$ cat src/rtl/shift_rows_pipe.sv
// Two-stage pipelined ShiftRows / InvShiftRows / bypass for a Rijndael state
// of NB columns, with valid/ready backpressure and a pass-through tag.
module shift_rows_pipe #(
  parameter int NB    = 4,
  parameter int TAG_W = 4
) (
  input  logic              clk,
  input  logic              reset,
  input  logic              in_valid,
  output logic              in_ready,
  input  logic [0:32*NB-1]  in_data,
  input  logic [1:0]        in_mode,
  input  logic [TAG_W-1:0]  in_tag,
  output logic              out_valid,
  input  logic              out_ready,
  output logic [0:32*NB-1]  out_data,
  output logic [TAG_W-1:0]  out_tag,
  output logic              mode_err,
  output logic              busy
);

  localparam int SW = 32*NB;
  localparam int RB = 8*NB;   // bits per row

  localparam logic [1:0] MODE_BYP = 2'b00;
  localparam logic [1:0] MODE_FWD = 2'b01;
  localparam logic [1:0] MODE_INV = 2'b10;
  localparam logic [1:0] MODE_RSV = 2'b11;

  // vldPipe[1] = S1 holds a state, vldPipe[2] = S2 holds a state
  logic [2:1]       vldPipe;
  logic [0:SW-1]    s1Data, s2Data;
  logic [0:SW-1]    fwdData, invData, permData;
  logic [1:0]       s1Mode;
  logic [TAG_W-1:0] s1Tag, s2Tag;
  logic             modeErr;
  logic             accept, s2Load;

  // S1 can take a new state whenever something downstream of it frees up
  assign in_ready = !vldPipe[1] | !vldPipe[2] | out_ready;
  assign accept   = in_valid & in_ready;
  assign s2Load   = vldPipe[1] & (!vldPipe[2] | out_ready);

  // Static byte routing; NB=8 uses the wider offsets 0,1,3,4
  for (genvar r = 0; r < 4; r++) begin : gRow
    localparam int OFS = (NB == 8 && r >= 2) ? r + 1 : r;
    for (genvar c = 0; c < NB; c++) begin : gCol
      localparam int FSRC = (c + OFS) % NB;
      localparam int ISRC = (c + NB - OFS) % NB;
      assign fwdData[r*RB + 8*c +: 8] = s1Data[r*RB + 8*FSRC +: 8];
      assign invData[r*RB + 8*c +: 8] = s1Data[r*RB + 8*ISRC +: 8];
    end
  end

  // Select permutation by the mode captured with the state; reserved bypasses
  always_comb begin
    permData = s1Data;
    case (s1Mode)
      MODE_FWD: permData = fwdData;
      MODE_INV: permData = invData;
      default:  permData = s1Data;
    endcase
  end

  // Stage occupancy: S1 refills on accept, S2 drains on out_ready
  always_ff @(posedge clk or posedge reset) begin
    if (reset) begin
      vldPipe <= '0;
    end else begin
      if (accept)      vldPipe[1] <= 1'b1;
      else if (s2Load) vldPipe[1] <= 1'b0;
      if (s2Load)         vldPipe[2] <= 1'b1;
      else if (out_ready) vldPipe[2] <= 1'b0;
    end
  end

  // S1 captures the raw transaction
  always_ff @(posedge clk or posedge reset) begin
    if (reset) begin
      s1Data <= '0;
      s1Mode <= MODE_BYP;
      s1Tag  <= '0;
    end else if (accept) begin
      s1Data <= in_data;
      s1Mode <= in_mode;
      s1Tag  <= in_tag;
    end
  end

  // S2 holds the permuted result; held while stalled or empty
  always_ff @(posedge clk or posedge reset) begin
    if (reset) begin
      s2Data <= '0;
      s2Tag  <= '0;
    end else if (s2Load) begin
      s2Data <= permData;
      s2Tag  <= s1Tag;
    end
  end

  // Sticky flag for an accepted reserved mode
  always_ff @(posedge clk or posedge reset) begin
    if (reset)                              modeErr <= 1'b0;
    else if (accept && in_mode == MODE_RSV) modeErr <= 1'b1;
  end

  assign out_valid = vldPipe[2];
  assign out_data  = s2Data;
  assign out_tag   = s2Tag;
  assign mode_err  = modeErr;
  assign busy      = |vldPipe;

endmodule

$ cat config.mk
export PLATFORM = ihp-sg13g2
export DESIGN_NAME = shift_rows_pipe
export DESIGN_NICKNAME = d
export VERILOG_FILES = /design/src/rtl/shift_rows_pipe.sv
export SDC_FILE = /design/constraint.sdc
export NUM_CORES = 1
export LEC_CHECK = 0
export BUFFER_PORTS_ARGS = -buffer_cell sg13g2_buf_2
export CAP_MARGIN = 10
export CORE_MARGIN = 17
export CORE_UTILIZATION = 50
export DETAILED_ROUTE_END_ITERATION = 6
export HOLD_SLACK_MARGIN = 0.12
export PLACE_DENSITY = 0.79
export SYNTH_ARGS = -nofsm -noshare
export SYNTH_HDL_FRONTEND = slang
export SYNTH_SLANG_ARGS = --single-unit
$ cat constraint.sdc
create_clock -name clk -period 5 [get_ports clk]
set_input_delay 0.25 -clock clk [delete_from_list [all_inputs] [get_ports clk]]
set_output_delay 0.25 -clock clk [all_outputs]
set_load 0.005 [all_outputs]
Word level (Yosys, flattened, before mapping):

Index checks and enable logic that the tools add are counted.

* equal/unequal tests: 3
* mux-type cells: 5
* bitwise operators: 5
* reductions and logical operators: 6

Operator list (number)
* 96-bit case mux with 2 select lines: 1
* 2-bit == test, second input constant: 2
* 1-bit 2-to-1 mux: 4
* 2-bit nonzero test: 2
* 1-bit bitwise OR: 3
* 1-bit bitwise AND: 2
* 2-bit by 1-bit == test with 1-bit output, second input constant: 1
* 1-bit logical NOT: 2
* 2-bit OR reduction: 1
* 1-bit logical AND: 1

* register bits: 269

Depth between registers and ports, before layout:

Gate-level depths: netlist of the first run.

* word-level depth: 5
* mapped depth: 6
* gate-level depth less buffers: 3

Worst setup path after synthesis of the first run:

OpenSTA, ideal clock, no wires.

* path type: input to register
* start: input out_ready
* end: register s1Data[100] (netlist name)
* setup time: 0.123 ns
* arrival time: 0.911 ns
* data required time: 4.877 ns
* slack: 3.966 ns
* stages on the path: 6
* path buffers: 3
* path through: nand3b_1 > nand2_2 > buf_16 > buf_16 > buf_16 > mux2_2

* word-level cells in the longest chain between the ends: 2

RTL lines
* start, declared: line 15 `input logic out_ready,`
* 1-bit bitwise OR: line 40 `assign in_ready = !vldPipe[1] | !vldPipe[2] | out_ready;`
* 1-bit bitwise AND: line 41 `assign accept = in_valid & in_ready;`
* end signal, assigned: line 84 `s1Data <= in_data;`
* end, declared: line 32 `logic [0:SW-1] s1Data, s2Data;`

No other way between the ends.
A chain may end at the register's enable or synchronous reset.

Final worst setup path of the first run:

* start: register vldPipe[1] (netlist name)
* end: register s1Data[102] (netlist name)

* word-level cells in the longest chain between the ends: 4

RTL lines
* start, declared: line 31 `logic [2:1] vldPipe;`
* 1-bit logical NOT: line 40
* 1-bit bitwise OR (2 in series): line 40
* 1-bit bitwise AND: line 41

No other way between the ends.

==> impl_metrics.json, run 1 <==
{
  "grt_pass1_wl_mm": 57.2,
  "nets": 1325,
  "syn_area_per_cell_um2": 29.3,
  "viasPerCell": 5.92,
  "hpwlAfterDp_mm": 30.8,
  "finalSetupTns_ns": 0,
  "synth_xor_xnor_area_share": 0.00131,
  "reg2reg_to": "s1Data[102]",
  "metal2_length_mm": 22.1,
  "cp_data_arrival_time_ns": 2.01,
  "syn-instance-count": 758,
  "vias": 7052,
  "start_kind": "flop",
  "yosys.area_share.simple": 0.00335,
  "fin_cells": 1192,
  "ff2ff_path_depth": 7,
  "crit_type": "flop to flop",
  "ff2ff_setup_slack_ns": 3.17,
  "power_switching_w": 0.00126,
  "p_leak_nw": 1290,
  "grt_pass1_vias": 7745,
  "core_region_area_mm2": 0.0437,
  "numCtsBuffers": 43,
  "crit_path_max_fanout": 8,
  "yosysUniqueCellTypes": 17,
  "p_int_w": 0.00565,
  "io_pins": 274,
  "fp.dieH_um": 245,
  "fin_crit_sh": 0.366,
  "clkTransAtPathRegs_ns": 0.03,
  "drc": 0,
  "hold_slack_ns": 0.149,
  "drive_above_1_share": 0.310,
  "grt_overflow": 0,
  "place.gp.congestion": 0.547,
  "synth_area_mm2": 0.0222,
  "hold_class": "primary input to flop",
  "cts_resized": 0,
  "syn-num-nets": 896,
  "clk_path_buf_depth": 3,
  "synth.area.mux_share": 0.352,
  "postRouteAntennaNets": 0,
  "tapCellCount": 0,
  "wl_per_cell_um": 33.3,
  "drt_iter0_markers": 275,
  "post-route-util": 0.624,
  "htree_levels": 3,
  "portBuffers": 273,
  "grt_max_degree": 9,
  "drv_slew": 0,
  "setup_viol": 0,
  "die-area_mm2": 0.0599,
  "cts.sinks": 269,
  "holdPathEnd": "s1Data[22]",
  "final-hold-violation-count": 0,
  "drv_fanout": 0,
  "yosysSeqAreaShare": 0.594,
  "antenna_found_initial": 0,
  "tightest_slew_ns": 0.352,
  "r2r_start": "vldPipe[1]",
  "max_freq_mhz": 547,
  "ir_drop_uv": 2420,
  "fill_cells": 1949,
  "setup.worst_path.end_class": "flop",
  "dr_wl_metal4_um": 208,
  "rsz0062_at_grt": "no",
  "pwr-share-comb": 0.171,
  "power_frac_clock": 0.279,
  "rows": 55,
  "p_sw_frac": 0.183,
  "status": "finished clean",
  "die_w_um": 245,
  "diodes": 0,
  "fin_crit_ns": 1.83,
  "cts_tree": "done",
  "synth_comb_area_leader": "multiplexers",
  "cts-root-buf": "buf_8",
  "start_util": 0.508,
  "first_pass_iters": 4,
  "max_cap_viol_count": 0,
  "routed-wl-metal3_mm": 17.4,
  "synth_seq_cells": 269,
  "seq_power_share": 0.550,
  "power.total_w": 0.00692,
  "insertion_delay_ns": 0.30,
  "synth_compound_area_frac": 0.000409,
  "wl_mm": 39.7,
  "hp-start": "in_data[22]",
  "area_delta_synth_final_pct": 22.9,
  "slew_headroom": 0.860,
  "worstPathRequired_ns": 5.18,
  "grt_util_all_layers": 0.0832,
  "yosysWarnings": 1,
  "place_inst": 1090,
  "clock_skew_ns": 0.00909,
  "p_per_area_mw_per_mm2": 254,
  "holdPathStages": 2
}
-- routing by layer --
layer / share of wire / track usage
Metal3: 0.44 / 0.134
Metal2: 0.56 / 0.206
Metal5: 0 / 0
Metal4: 0.0052 / 0
-- synthesized netlist by cell type, drive strengths merged --
master / instances / share of area
mux2: 426 / 0.35
dfrbpq: 269 / 0.59
buf: 50 / 0.049
nand2: 3 / 0.0011
nand2b: 3 / 0.0012
inv: 2 / 0.00049
nand3b: 1 / 0.00057
o21ai: 1 / 0.00041
or2: 1 / 0.00041
xnor2: 1 / 0.00065
xor2: 1 / 0.00065
-- worst max-delay path by stage --
stage | start | end | slack (ns)
after floorplan | reset | mode_err | 0.00007
after global placement | out_ready | s1Data[117] | 3.07
after detailed placement | out_ready | s1Data[102] | 3.03
after CTS | vldPipe[1] | s1Data[102] | 3.14
after global routing | vldPipe[1] | s1Data[102] | 3.02
final | vldPipe[1] | s1Data[102] | 3.17
-- final cells by class --
class	instances	area, um2	area share
multi-input combinational	437	7920	0.290
inverter	2	10.9	0.000399
clock buffer	50	2050	0.0752
timing repair buffer	434	4120	0.151
sequential	269	13200	0.483
-- power by group through the flow --
stage               logic, W  registers [W]  clock network [W]
finish               0.00118        0.00380            0.00193
global placement     0.00114        0.00383                  0
CTS                  0.00118        0.00382            0.00195
detailed placement   0.00117        0.00383                  0
global route         0.00128        0.00386            0.00202
floorplan           0.000770        0.00381                  0
-- layout by cell type (no fill, tap or decap), types with 2 or more instances in the layout --
cell type,n
buf_2,273
buf_1,109
mux2_2,45
dfrbpq_1,269
inv_1,2
mux2_1,381
dlygate4sd3_1,52
buf_16,40
nand2_1,2
buf_8,10
nand2b_1,3
-- timing repair --
item / CTS / global route
hold buffers: 9 / 43
endpoints found under the hold margin: 9 / 43
setup buffers: 0 / 0
-- state kept, by name, summed over array words and instances, names as in the netlist --
register and cells:
mode_err 1, vldPipe 2, s1Data 128, out_tag 4
out_data 128, s1Tag 4, s1Mode 2
-- critical path, cell delays in order (launching register included) --
cell	delay, ns
dfrbpq_1	0.20
nand3b_1	0.16
nand2_2	0.16
buf_1	0.23
buf_1	0.26
buf_1	0.23
buf_1	0.24
mux2_2	0.22
-- through the flow --
stage	setup WS, ns	area [um2]
finish	3.17	27300
global route	3.02	27300
CTS	3.14	26600
detailed placement	3.03	24400
global placement	3.07	24400
floorplan	0.0000675	22200
-- logic make-up after synthesis --
family | after synthesis
muxes | 426
DFF | 269
buffers and inverters | 52
and+or+nand+nor | 8
xor gates and xnor gates | 2
AOI/OAI and AO/OA | 1
(Power assumes the default switching activity.)
==> run 2: changes to the inputs <==
- clock period: 5 -> 1.6 ns (I/O delays scaled with it)
==> run 2 against run 1 <==
Utilization rose by 4.2 points. Combinational power rose to 3.4 times the previous value. Non-clock buffer count increased by 116. Largest cell class unchanged. Via count grew 9.4%. Wire length rose by 11%.
==> impl_metrics.json, run 2 (synthesis gave the netlist of run 1 again) <==
{
  "p_leak_nw": 1220,
  "antenna_found_initial": 0,
  "metal2_length_mm": 24.8,
  "cts_resized": 0,
  "vias": 7715,
  "critPathTopFamily": "buffers and inverters",
  "holdPathStages": 1,
  "hold_slack_ns": 0.314,
  "ff2ff_path_depth": 5,
  "r2r_start": "vldPipe[1]",
  "wl_mm": 44.2,
  "htree_levels": 3,
  "ff2ff_setup_slack_ns": 0.18,
  "cp_num_buf_inv": 4,
  "grt_pass1_wl_mm": 65.6,
  "tightest_slew_ns": 0.444,
  "p_per_area_mw_per_mm2": 754,
  "numCtsBuffers": 43,
  "cp_data_arrival_time_ns": 1.60,
  "hold_class": "flop to flop",
  "die_w_um": 245,
  "tapCellCount": 0,
  "drc": 0,
  "rsz0062_at_grt": "no",
  "grt_max_degree": 9,
  "max_cap_viol_count": 0,
  "finalSetupTns_ns": 0,
  "rows": 55,
  "cts.sinks": 269,
  "grt_pass1_vias": 8529,
  "max_freq_mhz": 703,
  "fin_crit_ns": 1.42,
  "cts_tree": "done",
  "holdPathEnd": "s1Data[9]",
  "layout_commonest_cell": "mux2_1",
  "start_kind": "primary input",
  "place.gp.congestion": 0.554,
  "die-area_mm2": 0.0599,
  "clock_skew_ns": 0.00800,
  "cp_slowest_cell": "dlygate4sd3_1",
  "postRouteAntennaNets": 0,
  "status": "finished clean",
  "grt_util_all_layers": 0.0965,
  "area_delta_synth_final_pct": 31.1,
  "insertion_delay_ns": 0.31,
  "max_stage_delay_ns": 0.36,
  "ir_drop_uv": 8470,
  "crit_path_max_fanout": 7,
  "fill_cells": 1791,
  "cts-root-buf": "buf_8",
  "io_pins": 274,
  "drt_iter0_markers": 464,
  "start_util": 0.508,
  "fp.dieH_um": 245,
  "critPathMostFrequentCell": "buf_1",
  "drv_slew": 0,
  "drive_above_1_share": 0.308,
  "setup_viol": 0,
  "hpwlAfterDp_mm": 31.3,
  "crit_type": "primary input to flop",
  "core_region_area_mm2": 0.0437,
  "worstPathRequired_ns": 1.77,
  "dr_wl_metal4_mm": 1.46,
  "path_cells": "dlygate4sd3_1 > buf_2 > nand3b_1 > nand2_2 > buf_1 > buf_1 > mux2_1",
  "grt_overflow": 0,
  "hp-start": "s1Data[9]",
  "slew_headroom": 0.823,
  "wl_per_cell_um": 33.8,
  "setup.worst_path.end_class": "flop",
  "final_cell_mix": "381 x mux2_1, 295 x buf_2, 269 x dfrbpq_1, 139 x dlygate4sd3_1, 105 x buf_1",
  "reg2reg_to": "s1Mode[0]",
  "clkTransAtPathRegs_ns": 0.02,
  "final-hold-violation-count": 0,
  "clk_path_buf_depth": 3,
  "viasPerCell": 5.90,
  "drv_fanout": 0,
  "routed-wl-metal3_mm": 18.0,
  "portBuffers": 273,
  "diodes": 0,
  "fin_crit_sh": 0.889,
  "first_pass_iters": 4,
  "nets": 1441
}
run 2: final cells by class:
| type | count | area, um2 | area share |
|---|---|---|---|
| Sequential cell | 269 | 13200 | 0.453 |
| Timing Repair Buffer | 550 | 5930 | 0.204 |
| Multi-Input combinational cell | 437 | 7920 | 0.272 |
| Inverter | 2 | 16.3 | 0.000561 |
| Clock buffer | 50 | 2050 | 0.0705 |
run 2: worst max-delay path by stage:
stage / start / to / slack (ns) / depth (start not counted)
after floorplan: reset / mode_err / 0.13 / 1
after global placement: vldPipe[2] / s1Data[91] / 0.27 / 5
after detailed placement: s1Mode[1] / out_data[45] / 0.20 / 6
after CTS: s1Mode[1] / out_data[45] / 0.20 / 6
after global routing: vldPipe[1] / s1Data[89] / 0.08 / 5
final: out_ready / s1Mode[0] / 0.18 / 7
run 2: stage by stage:
stage          total power [W]  instance area [um2]  utilization  cells  setup slack [ns]
2_1_floorplan           0.0142                22200            -    758             0.133
3_5_place_dp            0.0157                24800        0.567   1119             0.201
5_1_grt                 0.0227                29100        0.666   1308            0.0819
3_3_place_gp            0.0156                24800        0.567   1118             0.268
4_1_cts                 0.0220                29100        0.666   1308             0.197
6_report                0.0219                29100        0.666   1308             0.177
run 2: worst register-to-register path, stage delays in order (launching register included):
cell and delay (ns):
dfrbpq_1 0.21, nand3b_1 0.23, nand2_2 0.21, buf_1 0.18, buf_1 0.24, mux2_1 0.23
run 2: report_power, final:
part / switching, W / total [W] / internal (W)
Combinational: 0.00137 / 0.00399 / 0.00262
Clock: 0.00198 / 0.00605 / 0.00407
Sequential: 0.000713 / 0.0119 / 0.0112
Total: 0.00406 / 0.0219 / 0.0179
run 2: repair_timing:
item                                   4_1_cts  5_1_grt
endpoints found under the hold margin      138        0
hold buffers                               139        0
setup buffers                                0        0
run 2: per-layer routing:
layer / up-vias / track usage / share of wire
Metal2: 3519 / 0.252 / 0.56
Metal1: 4064 / - / -
Metal3: 132 / 0.143 / 0.41
Metal4: 0 / 0.00307 / 0.033
Metal5: - / 0 / 0
==> run 3: changes to the inputs <==
- ABC_AREA: unset -> 1
- CORE_UTILIZATION: 50 -> 51
==> run 3 against run 2 <==
Die area grew 5.8%. Critical path depth is the same. Synthesized cell count grew 91%. Flip-flop and latch count is the same. Via count grew 54%. Clock skew grew 0.0017 ns. First-iteration DRC count grew 68%. Synthesized area grew 8.9%. Setup slack gained 0.073 ns. Sequential power is essentially flat. Maximum frequency grew 5.4%.
==> impl_metrics.json, run 3 <==
{
  "status": "finished clean",
  "cts_resized": 0,
  "cts-hold-fix-buffers": 138,
  "tightest_slew_ns": 0.260,
  "rows": 57,
  "setup_viol": 0,
  "p_leak_nw": 1260,
  "drc": 0,
  "cts_tree": "done",
  "drv_fanout": 0,
  "start_kind": "flop",
  "io_pins": 274,
  "hold_class": "primary input to async pin",
  "postRouteAntennaNets": 0,
  "hold_slack_ns": 0.171,
  "synth_common_cells": "269 x dfrbpq_1, 225 x nand3_1, 157 x nand2_1",
  "design_area_mm2": 0.0311,
  "grt_util_all_layers": 0.117,
  "nets": 2159,
  "htree_levels": 3,
  "slew_headroom": 0.896,
  "die_w_um": 252,
  "synth_seq_cells": 269,
  "max_cap_viol_count": 0,
  "yosys.area_share.simple": 0.283,
  "cts-root-buf": "buf_8",
  "area_delta_synth_final_pct": 28.5,
  "yosysWarnings": 1,
  "core_region_area_mm2": 0.0468,
  "synth.area.mux_share": 0.0158,
  "regArea_mm2": 0.0132,
  "syn_area_per_cell_um2": 16.7,
  "reg2reg_to": "out_data[111]",
  "ff2ff_path_depth": 7,
  "place_area_mm2": 0.0268,
  "crit_end": "out_data[111]",
  "syn-num-nets": 1584,
  "fp.dieH_um": 252,
  "ir_drop_uv": 25700,
  "yosysSeqAreaShare": 0.545,
  "synth_xor_xnor_area_share": 0.00120,
  "routed-wl-metal3_mm": 24.6,
  "synth_area_leaders": "dfrbpq_1 54%, nand3_1 8.4%, nand2_2 6.3%",
  "crit_path_max_fanout": 8,
  "clock_skew_ns": 0.00972,
  "dr_wl_metal4_mm": 2.03,
  "drv_slew": 0,
  "cts.sinks": 269,
  "multi_input_comb_area_mm2": 0.00861,
  "wl_per_cell_um": 28.0,
  "clk_path_buf_depth": 3,
  "drt_iter0_markers": 781,
  "viasPerCell": 5.86,
  "ys.flop_type": "dfrbpq_1",
  "grt_pass1_vias": 12165,
  "first_pass_iters": 6,
  "cp_data_arrival_time_ns": 1.51,
  "ff2ff_setup_slack_ns": 0.25,
  "cts_setup_buffers": 0,
  "grt_overflow": 0,
  "crit_type": "flop to flop",
  "portBuffers": 273,
  "vias": 11874,
  "grt_pass1_wl_mm": 87.0,
  "insertion_delay_ns": 0.31,
  "fill_cells": 2158,
  "synth_area_mm2": 0.0242,
  "tapCellCount": 0,
  "synth_top_area_frac": 0.545,
  "metal2_length_mm": 29.9,
  "numCtsBuffers": 43,
  "synth_compound_area_frac": 0.0563,
  "final-hold-violation-count": 0,
  "wl_mm": 56.6,
  "yosys.area.top_type": "dfrbpq_1",
  "crit_start": "s1Mode[1]",
  "final_cell_mix": "284 x buf_2, 269 x dfrbpq_1, 225 x nand3_1, 199 x buf_1, 157 x nand2_1",
  "yosysUniqueCellTypes": 20,
  "start_util": 0.516,
  "layout_commonest_cell": "buf_2",
  "setup.worst_path.end_class": "flop",
  "synth_comb_area_leader": "simple AND/OR/NAND/NOR gates",
  "hpwlAfterDp_mm": 41.3,
  "rsz0062_at_grt": "no",
  "die-area_mm2": 0.0634,
  "drive_above_1_share": 0.240,
  "clkTransAtPathRegs_ns": 0.03,
  "diodes": 0,
  "fin_crit_sh": 0.843,
  "finalSetupTns_ns": 0,
  "max_freq_mhz": 741,
  "fin_crit_ns": 1.35,
  "worstPathRequired_ns": 1.76,
  "grt_max_degree": 9,
  "yosysMostFrequentCell": "dfrbpq_1",
  "syn-instance-count": 1446,
  "place.gp.congestion": 0.546,
  "antenna_found_initial": 0,
  "r2r_start": "s1Mode[1]",
  "p_per_area_mw_per_mm2": 715
}
run 3: per-layer routing:
metal	track usage	vias to the layer above	share of wire
Metal1	-	5986	-
Metal3	0.177	337	0.43
Metal4	0.00405	10	0.036
Metal2	0.298	5541	0.53
Metal5	0	-	0.0010
run 3: cells by family (layout without fill, tap and decap cells):
family	count (synthesis)	after routing
AND/OR/NAND/NOR	766	766
flip-flops	269	269
buffers and inverters	238	818
AO/OA/AOI/OAI	150	150
multiplexers	21	21
XOR/XNOR	2	2
run 3: power breakdown:
group          switching [W]  internal (W)
combinational        0.00210       0.00215
clock                0.00205       0.00407
sequential          0.000757        0.0111
total                0.00490        0.0173
run 3: worst min-delay path by stage:
stage	start	endpoint	slack [ns]	depth (start not counted)
global route	reset	s1Data[122]	0.15	3
detailed placement	in_data[100]	s1Data[100]	0.26	3
CTS	reset	s1Data[122]	0.14	3
global placement	in_data[2]	s1Data[2]	0.26	3
finish	reset	s1Data[122]	0.17	3
floorplan	in_data[0]	s1Data[0]	0.19	2
run 3: worst max-delay path, stage by stage, from the launching register on:
cell,delay [ns]
dfrbpq_1,0.25
buf_1,0.21
buf_1,0.21
buf_1,0.20
nand3_1,0.13
nand3_1,0.07
nor2b_1,0.04
nor2b_1,0.09
run 3: per-stage QoR:
step / power [W] / utilization / setup WS [ns] / instances
floorplan: 0.0141 / - / 0.133 / 1446
global placement: 0.0157 / 0.571 / 0.407 / 1837
detailed placement: 0.0158 / 0.571 / 0.347 / 1838
CTS: 0.0222 / 0.663 / 0.327 / 2026
global route: 0.0231 / 0.663 / 0.189 / 2026
finish: 0.0222 / 0.663 / 0.251 / 2026
run 3: cell type report:
class	instances	share of cell area
inverter	138	0.0245
clock buffer	50	0.0660
sequential	269	0.424
multi-input combinational	939	0.277
timing repair buffer	630	0.208
